File: src/rtl/cplt_sync_pkg.sv
// Shared types and default constants for the completion-to-synchronous bridge.
// The optional RTZ timeout is enabled with the CPLT_SYNC_TIMEOUT_EN macro.
package cplt_sync_pkg;

    localparam int DEF_DATA_W      = 8;
    localparam int DEF_SYNC_STAGES = 2;
    localparam int DEF_TIMEOUT_CYC = 255;

    typedef enum logic [1:0] {
        IDLE  = 2'd0,
        VALID = 2'd1,
        RTZ   = 2'd2
    } state_t;

endpackage

File: src/rtl/sync_ff.sv
// Multi-flop synchronizer for a single asynchronous bit, reset to RST_VAL.
module sync_ff #(
    parameter int   STAGES  = 2,
    parameter logic RST_VAL = 1'b1
) (
    input  logic clk,
    input  logic rst,
    input  logic d,
    output logic q
);

    logic [STAGES:0] chain;

    assign chain[0] = d;

    for (genvar gi = 0; gi < STAGES; gi++) begin : g_stage
        logic q_reg;

        always_ff @(posedge clk) begin
            if (!rst) begin
                q_reg <= RST_VAL;
            end else begin
                q_reg <= chain[gi];
            end
        end

        assign chain[gi+1] = q_reg;
    end

    assign q = chain[STAGES];

endmodule

File: src/rtl/cplt_sync_bridge.sv
// Bridges a 4-phase completion handshake into a valid/ready stream.
// Optional sticky RTZ timeout flag (err port) enabled by macro CPLT_SYNC_TIMEOUT_EN.
module cplt_sync_bridge
    import cplt_sync_pkg::*;
#(
    parameter int DATA_W      = DEF_DATA_W,
    parameter int SYNC_STAGES = DEF_SYNC_STAGES,
    parameter int TIMEOUT_CYC = DEF_TIMEOUT_CYC
) (
    input  logic              clk,
    input  logic              rst,
    input  logic              req_in,
    input  logic [DATA_W-1:0] data_in,
    output logic              ack_out,
    output logic              out_valid,
    input  logic              out_ready,
    output logic [DATA_W-1:0] out_data
`ifdef CPLT_SYNC_TIMEOUT_EN
    ,
    output logic              err
`endif
);

    logic              req_s;
    state_t            state_reg, state_next;
    logic              valid_reg, valid_next;
    logic              ack_reg, ack_next;
    logic [DATA_W-1:0] data_reg, data_next;

    // Flops reset high so a req_in held across reset looks like an old token.
    sync_ff #(
        .STAGES  (SYNC_STAGES),
        .RST_VAL (1'b1)
    ) u_req_sync (
        .clk (clk),
        .rst (rst),
        .d   (req_in),
        .q   (req_s)
    );

    always_ff @(posedge clk) begin
        if (!rst) begin
            state_reg <= RTZ;
            valid_reg <= 1'b0;
            ack_reg   <= 1'b0;
            data_reg  <= '0;
        end else begin
            state_reg <= state_next;
            valid_reg <= valid_next;
            ack_reg   <= ack_next;
            data_reg  <= data_next;
        end
    end

    always_comb begin
        state_next = state_reg;
        valid_next = valid_reg;
        ack_next   = ack_reg;
        data_next  = data_reg;
        case (state_reg)
            IDLE: begin
                if (req_s) begin
                    data_next  = data_in;
                    valid_next = 1'b1;
                    state_next = VALID;
                end
            end
            VALID: begin
                if (out_ready) begin
                    valid_next = 1'b0;
                    ack_next   = 1'b1;
                    state_next = RTZ;
                end
            end
            RTZ: begin
                if (!req_s) begin
                    ack_next   = 1'b0;
                    state_next = IDLE;
                end
            end
            default: begin
                valid_next = 1'b0;
                ack_next   = 1'b0;
                state_next = RTZ;
            end
        endcase
    end

    assign out_valid = valid_reg;
    assign ack_out   = ack_reg;
    assign out_data  = data_reg;

`ifdef CPLT_SYNC_TIMEOUT_EN
    localparam int CNT_W = $clog2(TIMEOUT_CYC + 1);

    logic [CNT_W-1:0] cnt_reg;
    logic             err_reg;

    // Counts cycles spent in RTZ; saturates at the limit, err stays set until reset.
    always_ff @(posedge clk) begin
        if (!rst) begin
            cnt_reg <= '0;
            err_reg <= 1'b0;
        end else if (state_reg != RTZ) begin
            cnt_reg <= '0;
        end else begin
            if (cnt_reg != CNT_W'(TIMEOUT_CYC)) begin
                cnt_reg <= cnt_reg + 1'b1;
            end
            if (cnt_reg == CNT_W'(TIMEOUT_CYC - 1)) begin
                err_reg <= 1'b1;
            end
        end
    end

    assign err = err_reg;
`endif

endmodule

File: config.mk
export PLATFORM = ihp-sg13g2
export DESIGN_NAME = cplt_sync_bridge
export DESIGN_NICKNAME = d
export VERILOG_FILES = /design/src/rtl/cplt_sync_pkg.sv /design/src/rtl/sync_ff.sv /design/src/rtl/cplt_sync_bridge.sv
export SDC_FILE = /design/constraint.sdc
export NUM_CORES = 1
export LEC_CHECK = 0
export ABC_AREA = 1
export BUFFER_PORTS_ARGS = -buffer_cell sg13g2_buf_2
export CAP_MARGIN = 5
export CORE_AREA = 18 18 81 84
export DETAILED_ROUTE_END_ITERATION = 10
export DIE_AREA = 0 0 99 102
export SYNTH_ARGS = -nofsm -noshare
export SYNTH_HDL_FRONTEND = slang
export SYNTH_SLANG_ARGS = --single-unit
File: constraint.sdc
create_clock -name clk -period 0.9 [get_ports clk]
set_clock_uncertainty 0.15 [all_clocks]
set_input_delay 0.045 -clock clk [delete_from_list [all_inputs] [get_ports clk]]
set_output_delay 0.045 -clock clk [all_outputs]
set_load 0.05 [all_outputs]
* Word-level counts from Yosys, hierarchy flattened
Cells that the tools add are included.
W data, S select, Z words.
** Storage, ports and cells
- Register bits :: 14
- Logic and storage cells :: 28
** Operators by class
- Equal/unequal tests :: 5
- Mux-type cells :: 10
- Bitwise operators :: 2
- Reductions and logical operators :: 5
** Operator list (number)
- $reduce_and A3 Y1 :: 3
- $mux W2 :: 3
- $pmux W1 S3 :: 2
- $pmux W2 S3 :: 1
- $mux W1 :: 4
- $ne A2 B2 Y1 const B :: 2
- $eq A2 B1 Y1 const B :: 1
- $eq A2 B2 Y1 const B :: 1
- $logic_not A2 Y1 :: 1
- $ne A2 B1 Y1 const B :: 1
- $not A1 Y1 :: 2
- $reduce_and A2 Y1 :: 1

* Longest topological paths before layout
Gate-level depths: netlist of the first run.
- Depth after elaboration :: 3
- Mapped depth :: 6
- Gate-level depth less buffers :: 6

* By module
A second synthesis of the first run with hierarchy kept.
** Second synthesis, totals
- Cells, all modules :: 78
- Area total of the unflattened synthesis :: 1208.4 µm²
** Modules (own cells, without submodules)
- cplt_sync_bridge :: instances 1, cells an instance 71, area an instance 1066.9 µm²
- sync_ff :: instances 1, cells an instance 7, area an instance 141.5 µm²

* Worst setup path after synthesis of the first run
Ideal clock, no wire load.
- Path kind :: register to register
- Start point :: register u_req_sync.g_stage[1].q_reg, in the netlist u_req_sync.q
- End point :: register data_reg[0], in the netlist out_data[0]
- Setup time :: 0.126 ns
- Data arrival time :: 0.533 ns
- Data required time :: 0.624 ns
- Path slack :: 0.091 ns
- Stages on the path, launching flop included :: 5
- Cells stage by stage :: dfrbpq_1 > inv_4 > nor3_2 > nand2_1 > a21oi_1
** On the way
- Longest elaborated chain between the ends :: 1
** Ends and longest elaborated chain
- from (decl) :: line sync_ff.sv:17 : logic q_reg;
- from (signal assigned) :: line sync_ff.sv:23 : q_reg <= chain[gi];
- $reduce_and A2 Y1 (no line)
- to (signal assigned) :: line cplt_sync_bridge.sv:51 : data_reg <= data_next;
- to (decl) :: line cplt_sync_bridge.sv:28 : logic [DATA_W-1:0] data_reg, data_next;
No other way between the ends.
A chain may end at the register's enable or synchronous reset.

* Worst setup path in the final report of the first run
- Start point :: register u_req_sync.g_stage[1].q_reg, in the netlist u_req_sync.q
- End point :: register data_reg[1], in the netlist out_data[1]
Same word-level chain as after synthesis.

==> flow_summary.json, run 1 <==
{
  "final_antenna_net_count": 0,
  "ys_ff_latch": 14,
  "vias": 515,
  "io_pins": 22,
  "final_max_slew_viol_count": 0,
  "crit_type": "reg2reg",
  "cp_slowest_cell": "dfrbpq_2",
  "finalCritPeriodShare_pct": 96.9,
  "grt_util_all_layers_pct": 3.25,
  "ys_warn_count": 1,
  "cts_buffers": 3,
  "fin_nets": 131,
  "cts.sink_count": 14,
  "syn_inst": 61,
  "outcome": "finished, final reports clean",
  "leakage_nw": 154,
  "ys_seq_area_share_pct": 63.2,
  "crit_chain": "inv_4, nor3_2, buf_2, nand2_1, a21oi_1",
  "routabilityCongestion": 0.461,
  "avgSynthCellArea_um2": 17.8,
  "peakVddDrop_mv": 5.20,
  "intPower_mw": 1.01,
  "gr-total-overflow": 0,
  "dr.pass1.iters": 4,
  "die_x_um": 99,
  "cp-start-kind": "flip-flop",
  "antenna_cells": 0,
  "hold_end": "out_data[7]",
  "clkPwrFrac_pct": 14.9,
  "post-route-min-period_ps": 873,
  "vias_per_cell": 4.40,
  "power_mw": 1.23,
  "dp_hpwl_um": 1670,
  "cp.arrival_ps": 760,
  "totalWireLength_um": 2130,
  "power_density_mw_per_mm2": 738,
  "p_switching_uw": 220,
  "clk_pin_slew_ps": 80,
  "cap_violations": 0,
  "cts_tree": "done",
  "grt_pass1_vias": 595,
  "cp.required_ps": 790,
  "core_mm2": 0.00401,
  "comb_power_share_pct": 13.8,
  "synth_cell_type_count": 14,
  "critPathMaxFanout": 3,
  "seq_power_share_pct": 71.3,
  "cts_root_buf": "buf_2",
  "htreeDepth": 1,
  "portBuffers": 21,
  "drive_above_1_share_pct": 32.5,
  "drv_fanout": 0,
  "timing.fmax_mhz": 1150,
  "final_cell_mix": "buf_2, nand2_1, tiehi, dfrbpq_1, dlygate4sd3_1",
  "fp.dieH_um": 102,
  "syn_area_mm2": 0.00109,
  "avgRoutedWirePerCell_um": 18.2,
  "clk_path_buf_depth": 2,
  "reg2reg_slack_ps": 30,
  "tightest_slew_ps": 183,
  "r2r.worst_path.cells": 5,
  "hold_depth": 3,
  "slew_headroom_pct": 92.7,
  "initial_utilization_pct": 27.1,
  "antenna_found_initial": 0,
  "r2r-end": "out_data[1]",
  "cp-end-kind": "flip-flop",
  "largest_reg_flops": 8,
  "tap_cells": 0,
  "fillers": 262,
  "drc": 0,
  "layout_commonest_cell": "buf_2",
  "min_from": "rst",
  "hp-class": "in2reg",
  "grt_max_degree": 9,
  "die-area_mm2": 0.0101,
  "setup_violations": 0,
  "post-route-util_pct": 41.5,
  "grt_pass1_wl_um": 3510,
  "clk_latency_ps": 170,
  "sw_frac_of_total_pct": 17.9,
  "rr_startpoint": "u_req_sync.q",
  "drt_iter0_markers": 17,
  "slowest_delay_ps": 230,
  "rsz0062_at_grt": "yes",
  "syn_to_final_growth_pct": 53.5,
  "placementRows": 17,
  "finalHoldViolations": 0
}
layout make-up:
type                    count  area, um^2  area share, %
clock buffers               3        27.2           1.63
inverters                   2        16.3          0.980
multi-input cells          44         394           23.6
flip-flops and latches     14         691           41.5
tie cells                  14         102           6.10
repair buffers             40         435           26.1
power by group through the flow:
stage          clock network [mW]  registers (mW)  logic [mW]
2_1_floorplan                   0           0.925      0.0436
3_3_place_gp                    0           0.891       0.130
3_5_place_dp                    0           0.892       0.132
4_1_cts                     0.197           0.875       0.163
5_1_grt                     0.225           0.875       0.186
6_report                    0.183           0.876       0.170
synth_stat cells:
master    number  area, um^2
nand2_1       19         138
dfrbpq_1      14         686
o21ai_1        2        18.1
tiehi          1        7.26
nand3b_1       2        25.4
nand3_1        2        18.1
inv_4          1        10.9
nand2_2        1        10.9
a21oi_1        9        81.6
nand2b_1       2        18.1
nor2b_1        3        27.2
inv_1          1        5.44
nor2_1         3        21.8
nor3_2         1        16.3
layer usage:
layer   GRT usage, %  wire length (um)  vias to the layer above
Metal3          4.83               906                        2
Metal5             0                 0                        -
Metal4             0                18                        0
Metal1             -                 -                      309
Metal2          8.56              1210                      204
per-stage QoR:
stage | hold slack, ps | setup slack [ps] | area, um^2 | cells | TNS, ps
finish | 14.8 | 27.5 | 1670 | 117 | 0
global route | 28.9 | -33.0 | 1670 | 117 | -182
CTS | 3.62 | 30.7 | 1630 | 115 | 0
detailed placement | 57.6 | -23.0 | 1410 | 101 | -64.3
global placement | 57.0 | 13.0 | 1410 | 101 | 0
floorplan | -31.7 | 90.9 | 1180 | 74 | 0
how the worst max path moves through the flow:
stage | from | endpoint
3_5_place_dp | state_reg[1] | out_data[1]
5_1_grt | u_req_sync.q | out_data[1]
3_3_place_gp | state_reg[1] | out_data[6]
2_1_floorplan | u_req_sync.q | out_data[0]
4_1_cts | state_reg[1] | out_data[1]
6_report | u_req_sync.q | out_data[1]
cell families after synthesis:
| logic type | count (synthesis) | share of synthesized area (%) |
|---|---|---|
| AOI/OAI and AO/OA | 11 | 9.20 |
| buffers and inverters | 2 | 1.51 |
| DFF | 14 | 63.2 |
| other | 1 | 0.669 |
| and+or+nand+nor | 33 | 25.4 |
worst max-delay path, delay by kind of cell, from the launching register on:
kind / cells / cell delay, ps
AND/OR/NAND/NOR: 2 / 140
AO/OA/AOI/OAI: 1 / 70
buffers and inverters: 2 / 150
flip-flops: 1 / 230
repair_timing:
item	in CTS	in global routing
hold endpoints to repair	14	0
gates cloned	0	0
endpoints found under the setup margin	9	10
pin swaps	0	1
hold buffers	11	0
resized for setup	5	6
setup buffers	0	2
Note: power is estimated with default switching activity, not from simulation.
==> run 2, diff against run 1 <==
==> constraint.sdc (replaced) <==
create_clock -name clk -period 0.8 [get_ports clk]
set_clock_uncertainty 0.15 [all_clocks]
set_input_delay 0.04 -clock clk [delete_from_list [all_inputs] [get_ports clk]]
set_output_delay 0.04 -clock clk [all_outputs]
set_load 0.05 [all_outputs]
==> flow_summary.json, run 2 (synthesized netlist as in run 1, its figures left out) <==
{
  "outcome": "complete, but fails checks",
  "violations": "hold timing, setup timing",
  "clk_latency_ps": 170,
  "grt_pass1_vias": 592,
  "cp.required_ps": 710,
  "grt_util_all_layers_pct": 3.27,
  "leakage_nw": 149,
  "cts.sink_count": 14,
  "cp.arrival_ps": 760,
  "clk_pin_slew_ps": 80,
  "cts_hold_buffers": 11,
  "final_antenna_net_count": 0,
  "crit_chain": "inv_4, nor3_2, buf_2, nand2_2, a21oi_2",
  "io_pins": 22,
  "grt_pass1_wl_um": 3630,
  "slowest_delay_ps": 230,
  "cp-start-kind": "flip-flop",
  "antenna_cells": 0,
  "dp_hpwl_um": 1730,
  "cp-end-kind": "flip-flop",
  "vias": 545,
  "cap_violations": 0,
  "cts_root_buf": "buf_2",
  "fp.dieH_um": 102,
  "cts_tree": "done",
  "cp.depth": 5,
  "p_switching_uw": 267,
  "cp_num_buf_inv": 2,
  "setup_violations": 11,
  "setup_slack_ps": -46.4,
  "crit_type": "reg2reg",
  "hp-class": "in2reg",
  "hold_depth": 4,
  "routabilityCongestion": 0.462,
  "drv_fanout": 0,
  "largest_reg_flops": 8,
  "rsz0062_at_grt": "yes",
  "cp_top_family": "flip-flops",
  "peakVddDrop_mv": 5.35,
  "vias_per_cell": 4.54,
  "seq_power_share_pct": 68.8,
  "avgRoutedWirePerCell_um": 18.0,
  "critPathMaxFanout": 4,
  "drc": 0,
  "portBuffers": 21,
  "cp_slowest_cell": "dfrbpq_2",
  "finalHoldViolations": 5,
  "power_density_mw_per_mm2": 813,
  "fin_nets": 133,
  "antenna_found_initial": 0,
  "holdWs_ps": -69.1,
  "power_mw": 1.43,
  "initial_utilization_pct": 27.1,
  "post-route-min-period_ps": 846,
  "layout_commonest_cell": "buf_2",
  "drive_above_1_share_pct": 41.7,
  "tap_cells": 0,
  "post-route-util_pct": 43.9,
  "totalWireLength_um": 2160,
  "dr.pass1.iters": 3,
  "comb_power_share_pct": 15.1,
  "die_x_um": 99,
  "timing.fmax_mhz": 1180,
  "r2r.worst_path.cells": 5,
  "core_mm2": 0.00401,
  "intPower_mw": 1.16,
  "drt_iter0_markers": 17,
  "die-area_mm2": 0.0101,
  "tightest_slew_ps": 119,
  "syn_to_final_growth_pct": 62.2,
  "clk_path_buf_depth": 2,
  "sw_frac_of_total_pct": 18.7,
  "placementRows": 17,
  "finalCritPeriodShare_pct": 106,
  "cts_buffers": 3,
  "grt_max_degree": 9,
  "htreeDepth": 1,
  "clkPwrFrac_pct": 16.1,
  "slew_headroom_pct": 95.3,
  "final_max_slew_viol_count": 0,
  "gr-total-overflow": 0,
  "final_cell_mix": "buf_2, tiehi, nand2_2, dfrbpq_1, dlygate4sd3_1"
}
[run 2: cell count changes in the layout (fill, tap and decap cells not counted)]
cell and delta:
a21oi_1 -2, a21oi_2 +2, buf_1 +1, buf_8 +2, nand2_1 -8, nand2_2 +8
[run 2: what timing repair did]
item	in CTS	in global routing
setup buffers	1	0
pin swaps	5	0
endpoints found under the hold margin	14	4
gates resized for setup	17	2
endpoints found under the setup margin	11	11
[run 2: layer usage]
layer	global-route usage [%]	wire length [um]	share of wire, %	vias to the layer above
Metal5	0	0	0	-
Metal4	0	9	0.42	0
Metal3	4.61	876	41	2
Metal2	8.93	1270	59	229
Metal1	-	-	-	314
[run 2: through the flow]
stage	cell area, um^2	hold WS, ps	TNS (ps)	setup WS (ps)	std cells
detailed placement	1450	55.8	-225	-41.3	104
global route	1760	-55.7	-1090	-109	120
floorplan	1180	-36.7	-34.1	-4.26	74
finish	1760	-69.1	-330	-46.4	120
CTS	1750	-72.8	-385	-42.9	120
global placement	1450	49.8	-119	-23.0	104
[run 2: area by class of cell]
type | instances | area, um^2
Inverter | 2 | 16.3
Timing Repair Buffer | 42 | 483
Fill cell | 258 | 2250
Sequential cell | 14 | 691
Multi-Input combinational cell | 44 | 434
Tie cell | 14 | 102
Clock buffer | 4 | 34.5
[run 2: final timing paths]
check | start | to | slack, ps
worst max-delay path | u_req_sync.q | out_data[7] | -50
worst min-delay path | out_ready | state_reg[0] | -70
worst max register to register | u_req_sync.q | out_data[7] | -50
worst min register to register | u_req_sync.g_stage[0].q_reg | u_req_sync.q | 140
[run 2: power by group through the flow]
stage	Clock, mW	Sequential [mW]	Combinational (mW)
finish	0.231	0.984	0.216
detailed placement	0	1.00	0.159
global route	0.267	0.984	0.236
floorplan	0	1.04	0.0486
CTS	0.241	0.983	0.216
global placement	0	1.00	0.157
[run 2: worst min-delay path, delay by kind of cell]
kind | cells | cell delay (ps)
simple gates | 2 | 80
buf+inv | 1 | 60
compound gates | 1 | 40
==> run 3, diff against run 2 <==
--- a/config.mk
+++ b/config.mk
@@ -6,11 +6,11 @@
 export NUM_CORES = 1
 export LEC_CHECK = 0
 export ABC_AREA = 1
-export BUFFER_PORTS_ARGS = -buffer_cell sg13g2_buf_2
 export CAP_MARGIN = 5
 export CORE_AREA = 18 18 81 84
 export DETAILED_ROUTE_END_ITERATION = 10
 export DIE_AREA = 0 0 99 102
+export DONT_BUFFER_PORTS = 1
 export SYNTH_ARGS = -nofsm -noshare
 export SYNTH_HDL_FRONTEND = slang
 export SYNTH_SLANG_ARGS = --single-unit
==> flow_summary.json, run 3 (synthesized netlist as in run 1, its figures left out) <==
{
  "outcome": "complete, but fails checks",
  "violations": "hold timing, setup timing",
  "post-route-min-period_ps": 872,
  "r2r-end": "out_data[6]",
  "htreeDepth": 1,
  "clk_latency_ps": 180,
  "layout_commonest_cell": "buf_2",
  "drc": 0,
  "antenna_cells": 0,
  "final_max_slew_viol_count": 0,
  "dp_slack_ps": -62.8,
  "slew_headroom_pct": 93.9,
  "core_mm2": 0.00401,
  "grt_max_degree": 9,
  "cp-startpoint": "state_reg[1]",
  "cp.arrival_ps": 780,
  "crit_type": "reg2reg",
  "setup-tns-final_ps": -582,
  "cp.required_ps": 710,
  "power_density_mw_per_mm2": 850,
  "cts_hold_buffers": 10,
  "antenna_found_initial": 0,
  "cts.sink_count": 14,
  "cp-endpoint": "out_data[6]",
  "fp.dieH_um": 102,
  "vias": 531,
  "timing.fmax_mhz": 1150,
  "dp_hpwl_um": 1680,
  "routabilityCongestion": 0.459,
  "grt_pass1_wl_um": 3560,
  "rsz0062_at_grt": "yes",
  "rr_startpoint": "state_reg[1]",
  "cts_root_buf": "buf_2",
  "placementRows": 17,
  "holdWs_ps": -226,
  "fillers": 261,
  "finalCritPeriodShare_pct": 109,
  "dr.pass1.iters": 4,
  "drive_above_1_share_pct": 35.5,
  "peakVddDrop_mv": 5.99,
  "vias_per_cell": 4.83,
  "cp-start-kind": "flip-flop",
  "largest_reg_flops": 8,
  "drt_iter0_markers": 25,
  "leakage_nw": 153,
  "cp-end-kind": "flip-flop",
  "final_cell_mix": "buf_2, tiehi, nand2_1, dfrbpq_1, dlygate4sd3_1",
  "setup_violations": 11,
  "totalWireLength_um": 2230,
  "avgRoutedWirePerCell_um": 20.3,
  "drv_fanout": 0,
  "tap_cells": 0,
  "fin_nets": 123,
  "finalHoldViolations": 9,
  "setup_slack_ps": -72.4,
  "tightest_slew_ps": 154,
  "cap_violations": 0,
  "r2r.worst_path.cells": 4,
  "portBuffers": 0,
  "io_pins": 22,
  "syn_to_final_growth_pct": 54.3,
  "cts_buffers": 3,
  "final_antenna_net_count": 0,
  "reg2reg_slack_ps": -70,
  "grt_util_all_layers_pct": 3.26,
  "gr-total-overflow": 0,
  "critPathMaxFanout": 7,
  "hp-class": "in2reg",
  "grt_pass1_vias": 580,
  "initial_utilization_pct": 27.1,
  "die_x_um": 99,
  "clk_path_buf_depth": 2,
  "cts_tree": "done",
  "clk_pin_slew_ps": 80,
  "die-area_mm2": 0.0101
}
## run 3: changes by cell type in the layout (fill, tap and decap cells not counted), moves of 2 or more
cell	delta
nand2_1	+3
buf_2	-12
nand2_2	-3
buf_1	+2
## run 3: stage by stage
stage               total power [mW]  hold slack, ps  util (%)  cells  instance area [um^2]
floorplan                       1.09           -36.7         -     74                  1180
global placement                1.14           -32.7      33.7     94                  1350
detailed placement              1.14           -27.3      33.7     94                  1350
CTS                             1.41            -226      39.8    108                  1600
global route                    1.47            -236      41.8    110                  1670
finish                          1.42            -226      41.8    110                  1670
## run 3: what timing repair did
action	CTS	global route
setup endpoints to repair	18	16
setup buffers	1	3
hold endpoints to repair	14	9
gates resized for setup	16	15
pin swaps	2	4
## run 3: power breakdown
part	internal (mW)	total, mW	switching [mW]
Clock	0.0896	0.236	0.146
Sequential	0.969	0.983	0.0145
Combinational	0.0952	0.204	0.109
Total	1.15	1.42	0.269
## run 3: area by class of cell
type	count	area (um^2)	share of cell area (%)
clock buffers	4	34.5	2.06
inverters	2	16.3	0.975
multi-input cells	44	435	26.0
flip-flops and latches	14	691	41.3
tie cells	14	102	6.07
repair buffers	32	396	23.6
## run 3: worst min path at each step
stage | startpoint | endpoint | slack, ps | cells after the start
final | rst | u_req_sync.q | -230 | 1
after CTS | rst | u_req_sync.q | -230 | 1
after floorplan | rst | u_req_sync.g_stage[0].q_reg | -40 | 1
after global routing | rst | u_req_sync.q | -240 | 1
after global placement | rst | u_req_sync.g_stage[0].q_reg | -30 | 1
after detailed placement | rst | u_req_sync.g_stage[0].q_reg | -30 | 1
## run 3: critical path, cell delays in order (launching register included)
cell,delay [ps]
dfrbpq_2,230
nor3_2,140
buf_8,120
nand2_2,50
a21oi_2,60
## run 3: per-layer routing
metal	share of wire (%)	global-route usage, %	up-vias	wire [um]
Metal4	2.2	0.0940	0	49
Metal5	0	0	-	0
Metal2	57	8.42	228	1270
Metal3	41	4.91	9	918
Metal1	-	-	294	-
